## src/rtl/simple_axi_sram_slave.sv

```systemverilog
// Single-beat AXI SRAM slave with independent write/read FSMs.
// Define SIMPLE_AXI_SRAM_DECERR_EN to answer out-of-range addresses with DECERR.
module simple_axi_sram_slave #(
  parameter int MEM_BYTES   = 128,
  parameter int WAIT_CYCLES = 0
) (
  input  logic        i_clk,
  input  logic        i_rst,
  input  logic        s_axi_awvalid,
  output logic        s_axi_awready,
  input  logic [31:0] s_axi_awaddr,
  input  logic [2:0]  s_axi_awsize,
  input  logic        s_axi_wvalid,
  output logic        s_axi_wready,
  input  logic [63:0] s_axi_wdata,
  input  logic [7:0]  s_axi_wstrb,
  input  logic        s_axi_wlast,
  output logic        s_axi_bvalid,
  input  logic        s_axi_bready,
  output logic [1:0]  s_axi_bresp,
  input  logic        s_axi_arvalid,
  output logic        s_axi_arready,
  input  logic [31:0] s_axi_araddr,
  input  logic [2:0]  s_axi_arsize,
  output logic        s_axi_rvalid,
  input  logic        s_axi_rready,
  output logic [63:0] s_axi_rdata,
  output logic [1:0]  s_axi_rresp,
  output logic        s_axi_rlast
);

  localparam int WORDS = MEM_BYTES / 8;
  localparam int IDX_W = (WORDS > 1) ? $clog2(WORDS) : 1;
  localparam int CW    = (WAIT_CYCLES > 0) ? $clog2(WAIT_CYCLES + 1) : 1;

  localparam logic [1:0] RESP_OKAY   = 2'b00;
  localparam logic [1:0] RESP_SLVERR = 2'b10;
  localparam logic [1:0] RESP_DECERR = 2'b11;

  typedef enum logic [1:0] {
    W_ADDR,
    W_DATA,
    W_RESP
  } w_state_t;

  typedef enum logic [1:0] {
    R_ADDR,
    R_WAIT,
    R_DATA
  } r_state_t;

  function automatic logic [IDX_W-1:0] word_idx(input logic [31:0] a);
    return IDX_W'((a >> 3) & 32'(WORDS - 1));
  endfunction

  logic [63:0] mem [WORDS];

  // ---------------- write channel ----------------
  w_state_t    w_state, w_next;
  logic [CW-1:0] w_cnt, w_cnt_n;
  logic [31:0] waddr_q, waddr_n;
  logic [2:0]  wsize_q, wsize_n;
  logic [1:0]  bresp_q, bresp_n;
  logic        awready_c;
  logic        wready_c;
  logic        w_commit;
  logic        w_done;
  logic        w_oor;
  logic [1:0]  w_resp;

  assign w_done = (w_cnt == CW'(WAIT_CYCLES));

`ifdef SIMPLE_AXI_SRAM_DECERR_EN
  assign w_oor = (waddr_q >= 32'(MEM_BYTES));
`else
  assign w_oor = 1'b0;
`endif

  always_comb begin
    w_resp = RESP_OKAY;
    if (w_oor)
      w_resp = RESP_DECERR;
    else if (wsize_q > 3'd3 || !s_axi_wlast)
      w_resp = RESP_SLVERR;
  end

  always_comb begin
    w_next    = w_state;
    w_cnt_n   = w_cnt;
    waddr_n   = waddr_q;
    wsize_n   = wsize_q;
    bresp_n   = bresp_q;
    awready_c = 1'b0;
    wready_c  = 1'b0;
    w_commit  = 1'b0;
    unique case (w_state)
      W_ADDR: begin
        if (s_axi_awvalid) begin
          if (w_done) begin
            awready_c = 1'b1;
            waddr_n   = s_axi_awaddr & ~32'h7;
            wsize_n   = s_axi_awsize;
            w_cnt_n   = '0;
            w_next    = W_DATA;
          end else begin
            w_cnt_n = w_cnt + CW'(1);
          end
        end
      end
      W_DATA: begin
        if (s_axi_wvalid) begin
          if (w_done) begin
            wready_c = 1'b1;
            bresp_n  = w_resp;
            w_commit = (w_resp == RESP_OKAY);
            w_cnt_n  = '0;
            w_next   = W_RESP;
          end else begin
            w_cnt_n = w_cnt + CW'(1);
          end
        end
      end
      W_RESP: begin
        if (s_axi_bready)
          w_next = W_ADDR;
      end
      default: w_next = W_ADDR;
    endcase
  end

  always_ff @(posedge i_clk or posedge i_rst) begin
    if (i_rst) begin
      w_state <= W_ADDR;
      w_cnt   <= '0;
      waddr_q <= '0;
      wsize_q <= '0;
      bresp_q <= RESP_OKAY;
    end else begin
      w_state <= w_next;
      w_cnt   <= w_cnt_n;
      waddr_q <= waddr_n;
      wsize_q <= wsize_n;
      bresp_q <= bresp_n;
    end
  end

  // Storage is deliberately outside the reset domain.
  always_ff @(posedge i_clk) begin
    if (w_commit) begin
      for (int k = 0; k < 8; k++) begin
        if (s_axi_wstrb[k])
          mem[word_idx(waddr_q)][8*k +: 8] <= s_axi_wdata[8*k +: 8];
      end
    end
  end

  assign s_axi_awready = awready_c & ~i_rst;
  assign s_axi_wready  = wready_c & ~i_rst;
  assign s_axi_bvalid  = (w_state == W_RESP);
  assign s_axi_bresp   = bresp_q;

  // ---------------- read channel ----------------
  r_state_t    r_state, r_next;
  logic [CW-1:0] r_cnt, r_cnt_n;
  logic [31:0] raddr_q, raddr_n;
  logic [2:0]  rsize_q, rsize_n;
  logic [63:0] rdata_q, rdata_n;
  logic [1:0]  rresp_q, rresp_n;
  logic        arready_c;
  logic        r_done;
  logic        r_capture;
  logic [31:0] rd_addr;
  logic [2:0]  rd_size;
  logic        r_oor;
  logic [1:0]  rd_resp;

  assign r_done = (r_cnt == CW'(WAIT_CYCLES));

  // With no wait states the capture uses the address still on the bus.
  assign rd_addr = (r_state == R_ADDR) ? (s_axi_araddr & ~32'h7) : raddr_q;
  assign rd_size = (r_state == R_ADDR) ? s_axi_arsize : rsize_q;

`ifdef SIMPLE_AXI_SRAM_DECERR_EN
  assign r_oor = (rd_addr >= 32'(MEM_BYTES));
`else
  assign r_oor = 1'b0;
`endif

  always_comb begin
    rd_resp = RESP_OKAY;
    if (r_oor)
      rd_resp = RESP_DECERR;
    else if (rd_size > 3'd3)
      rd_resp = RESP_SLVERR;
  end

  always_comb begin
    r_next    = r_state;
    r_cnt_n   = r_cnt;
    raddr_n   = raddr_q;
    rsize_n   = rsize_q;
    arready_c = 1'b0;
    r_capture = 1'b0;
    unique case (r_state)
      R_ADDR: begin
        if (s_axi_arvalid) begin
          if (r_done) begin
            arready_c = 1'b1;
            raddr_n   = s_axi_araddr & ~32'h7;
            rsize_n   = s_axi_arsize;
            r_cnt_n   = '0;
            if (WAIT_CYCLES == 0) begin
              r_capture = 1'b1;
              r_next    = R_DATA;
            end else begin
              r_next = R_WAIT;
            end
          end else begin
            r_cnt_n = r_cnt + CW'(1);
          end
        end
      end
      R_WAIT: begin
        if (r_cnt == CW'(WAIT_CYCLES - 1)) begin
          r_capture = 1'b1;
          r_cnt_n   = '0;
          r_next    = R_DATA;
        end else begin
          r_cnt_n = r_cnt + CW'(1);
        end
      end
      R_DATA: begin
        if (s_axi_rready)
          r_next = R_ADDR;
      end
      default: r_next = R_ADDR;
    endcase
  end

  always_comb begin
    rdata_n = rdata_q;
    rresp_n = rresp_q;
    if (r_capture) begin
      rresp_n = rd_resp;
      rdata_n = (rd_resp == RESP_OKAY) ? mem[word_idx(rd_addr)] : '0;
    end
  end

  always_ff @(posedge i_clk or posedge i_rst) begin
    if (i_rst) begin
      r_state <= R_ADDR;
      r_cnt   <= '0;
      raddr_q <= '0;
      rsize_q <= '0;
      rdata_q <= '0;
      rresp_q <= RESP_OKAY;
    end else begin
      r_state <= r_next;
      r_cnt   <= r_cnt_n;
      raddr_q <= raddr_n;
      rsize_q <= rsize_n;
      rdata_q <= rdata_n;
      rresp_q <= rresp_n;
    end
  end

  assign s_axi_arready = arready_c & ~i_rst;
  assign s_axi_rvalid  = (r_state == R_DATA);
  assign s_axi_rlast   = (r_state == R_DATA);
  assign s_axi_rdata   = rdata_q;
  assign s_axi_rresp   = rresp_q;

endmodule
```

## config.mk

```make
export PLATFORM = ihp-sg13g2
export DESIGN_NAME = simple_axi_sram_slave
export DESIGN_NICKNAME = d
export VERILOG_FILES = /design/src/rtl/simple_axi_sram_slave.sv
export SDC_FILE = /design/constraint.sdc
export NUM_CORES = 2
export LEC_CHECK = 0
export BUFFER_PORTS_ARGS = -buffer_cell sg13g2_buf_2
export CAP_MARGIN = 20
export CELL_PAD_IN_SITES_DETAIL_PLACEMENT = 2
export CELL_PAD_IN_SITES_GLOBAL_PLACEMENT = 2
export CORE_ASPECT_RATIO = 1.4
export CORE_MARGIN = 20
export CORE_UTILIZATION = 33
export DETAILED_ROUTE_END_ITERATION = 8
export HOLD_SLACK_MARGIN = 0.15
export PLACE_DENSITY_LB_ADDON = 0.3
export SYNTH_ARGS = -nofsm -noshare
export SYNTH_HDL_FRONTEND = slang
export SYNTH_SLANG_ARGS = --single-unit
```

## constraint.sdc

```tcl
create_clock -name i_clk -period 2.7 [get_ports i_clk]
set_input_delay 0.54 -clock i_clk [delete_from_list [all_inputs] [get_ports i_clk]]
set_output_delay 0.54 -clock i_clk [all_outputs]
set_load 0.05 [all_outputs]
```

==> flow_summary.json <==
{
  "startpoint": "r_state[1]",
  "pin_count": 224,
  "cp.arrival_ns": 2.60,
  "portBuffers": 161,
  "drt_iter0_drc": 1610,
  "post_drt_wl_per_cell_um": 43.8,
  "setup_slack_ns": 0.397,
  "finalClockSkew_ns": 0.0202,
  "tightest_slew_ns": 0.701,
  "gp_congestion": 0.475,
  "dieArea_sq_mm": 0.345,
  "synth_cells": 4368,
  "rows": 170,
  "synth_largest_area_cell": "dfrbpq_1",
  "viasPerCell": 6.18,
  "whs_ns": 0.296,
  "syn2layout_area_growth_pct": 16.6,
  "rrSetupSlack_ns": 0.40,
  "wl_metal4_mm": 4.02,
  "fin_crit_sh": 0.853,
  "ys_types": 35,
  "fin_nets": 5936,
  "hold_viol": 0,
  "synth_seq_cells": 1102,
  "endpoint": "s_axi_rdata[42]",
  "vdd_ir_drop_max_uv": 15800,
  "cts_sinks": 1102,
  "clock_path_buffers": 4,
  "cp_cell_sequence": "buf_1 -> nand2b_1 -> nor2_2 -> nand2_1 -> buf_4 -> buf_2 -> a221oi_1 -> a22oi_1 -> o21ai_1",
  "p_leak_uw": 11.9,
  "grt_max_degree": 17,
  "dr.pass1.iters": 4,
  "clock_latency_ns": 0.44,
  "fp.dieH_um": 687,
  "final_layout_size_suffix_gt1_frac": 0.105,
  "die_w_um": 502,
  "cpPeakStageDelay_ns": 0.55,
  "multi_input_area_sq_mm": 0.0376,
  "ff2ff_path_depth": 9,
  "worst-setup-path-type": "flip-flop to flip-flop",
  "cts_buffers": 187,
  "wl_metal3_mm": 111,
  "start_kind": "flip-flop",
  "mostFrequentLayoutCells": "1,152 x mux2_1, 1,102 x dfrbpq_1, 1,024 x tiehi, 375 x buf_1, 297 x o21ai_1",
  "h-tree-depth": 5,
  "cp_slowest_cell": "nand2_1",
  "regArea_sq_mm": 0.0540,
  "p_per_area_mw_per_mm2": 442,
  "drt-metal2-wl_mm": 139,
  "cp.required_ns": 2.99,
  "path_clk_slew_ns": 0.02,
  "hold_class": "flip-flop to flip-flop",
  "nFillCells": 18800,
  "grt_pass1_vias": 39900,
  "seq_area_frac_synth": 0.548,
  "track_usage": 0.0938,
  "status": "finished, violations left",
  "yosysTopAreaCellShare": 0.548,
  "dp_hpwl_mm": 191,
  "start_util": 0.332,
  "syn-mean-instance-area_sq_um": 22.6,
  "drc_errors": 0,
  "tap_cells": 0,
  "drt-total-wl_mm": 254,
  "coreArea_sq_mm": 0.296,
  "yosys_warnings": 1,
  "drv_slew": 0,
  "cts_tree": "done",
  "post-route-min-period_ns": 2.30,
  "rsz0062_at_grt": "no",
  "ant_nets": 0,
  "clockRootBuffer": "buf_16",
  "final_common_cell": "mux2_1",
  "synthTopCellsByArea": "dfrbpq_1 55%, mux2_1 21%, mux4_1 3.8%",
  "preCtsSetupSlack_ns": -0.0978,
  "drv_fanout": 1,
  "route.vias.total": 35800,
  "failed_checks": "fanout limit",
  "syn_area_sq_mm": 0.0985,
  "setup-violations-final": 0,
  "grt_pass1_wl_mm": 358,
  "antenna_found_initial": 4,
  "grt.overflow.total": 0,
  "r2r_end": "s_axi_rdata[42]",
  "cts_resized": 0,
  "maxCapViolCount": 0,
  "cp-end-kind": "flip-flop",
  "max_freq_ghz": 0.434,
  "crit_path_max_fanout": 7,
  "maxSlewHeadroom": 0.720,
  "r2r-start": "r_state[1]"
}
-- stage by stage --
stage / area, sq um / power (uW) / util / instances / setup TNS (ns)
6_report: 115000 / 50800 / 0.387 / 5796 / 0
5_1_grt: 115000 / 52400 / 0.387 / 5795 / 0
4_1_cts: 115000 / 51000 / 0.387 / 5782 / 0
3_5_place_dp: 106000 / 34900 / 0.356 / 5578 / -0.130
3_3_place_gp: 106000 / 34700 / 0.356 / 5578 / -0.0707
2_1_floorplan: 106000 / 32500 / - / 5392 / 0
-- what timing repair did --
item / CTS / global route
hold endpoints to repair: 2 / 13
hold buffers: 2 / 13
endpoints found under the setup margin: 1 / 0
setup buffers: 4 / 0
-- metal layers --
metal | global-route usage | vias to the layer above | part of all wire
Metal4 | 0.00169 | 2 | 0.016
Metal5 | 0 | - | 0.000055
Metal2 | 0.231 | 17300 | 0.55
Metal1 | - | 18100 | -
Metal3 | 0.149 | 369 | 0.44
-- kinds of logic (layout without fill, tap and decap cells) --
family | Yosys count | in the layout | share of synthesized area
mux | 1250 | 1250 | 0.250
simple gates | 811 | 811 | 0.0737
buf+inv | 614 | 1017 | 0.0707
other cells | 2 | 1027 | 0.000147
flops | 1102 | 1102 | 0.548
compound gates | 589 | 589 | 0.0575
-- flip-flops by register name, indices dropped and copies added, names as in the netlist --
register     cells
mem           1024
s_axi_rdata     64
raddr_q          4
waddr_q          4
w_state          2
r_state          1
s_axi_bresp      1
s_axi_rresp      1
wsize_q          1
-- synth_stat cells --
| master | n |
|---|---|
| and2_2 | 1 |
| or2_1 | 174 |
| nand3_1 | 48 |
| tielo | 1 |
| nor2_1 | 140 |
| buf_8 | 66 |
| mux2_1 | 1152 |
| nor3_1 | 81 |
| nor2_2 | 4 |
| dfrbpq_1 | 1102 |
| buf_2 | 92 |
| a221oi_1 | 36 |
| nand2b_1 | 13 |
| o21ai_1 | 297 |
| nand4_1 | 4 |
| nor2b_2 | 1 |
| and2_1 | 52 |
| a21oi_1 | 191 |
| nand3b_1 | 30 |
| or3_1 | 9 |
| buf_16 | 2 |
| nor4_1 | 12 |
| nand2_1 | 138 |
| or4_1 | 13 |
| a21o_1 | 3 |
| inv_1 | 107 |
| inv_2 | 2 |
| buf_4 | 191 |
| mux4_1 | 98 |
| nor2b_1 | 9 |
| nand2_2 | 81 |
| buf_1 | 154 |
| nor3_2 | 1 |
| a22oi_1 | 62 |
| tiehi | 1 |
-- final cells by class --
class / instances / share of cell area
flip-flops and latches: 1102 / 0.470
multi-input cells: 2650 / 0.327
clock buffers: 197 / 0.0778
tie cells: 1026 / 0.0648
repair buffers: 710 / 0.0550
inverters: 109 / 0.00520
clock inverters: 1 / 0.0000632
diodes: 1 / 0.0000474
-- critical path, delay by kind of cell, from the launching register on --
kind            cells  cell delay, ns
simple gates        3            1.03
buf+inv             3            0.51
compound gates      3            0.33
flops               1            0.27
-- power by group --
| group | total [uW] | internal (uW) | switching (uW) |
|---|---|---|---|
| combinational | 7390 | 3450 | 3950 |
| sequential | 27400 | 26200 | 1150 |
| clock | 16000 | 10600 | 5400 |
| total | 50800 | 40300 | 10500 |
-- how the worst min path moves through the flow --
stage                     depth (start not counted)            start  slack, ns               to
final                                             2  s_axi_rdata[53]       0.30  s_axi_rdata[53]
after CTS                                         2  s_axi_wdata[51]       0.16       mem[9][51]
after detailed placement                          2  s_axi_rdata[61]       0.29  s_axi_rdata[61]
after floorplan                                   2       w_state[0]       0.29       w_state[0]
after global placement                            2  s_axi_rdata[53]       0.29  s_axi_rdata[53]
after global routing                              2  s_axi_awaddr[5]       0.15       waddr_q[5]
No activity file was read; power rests on OpenSTA's default activity.
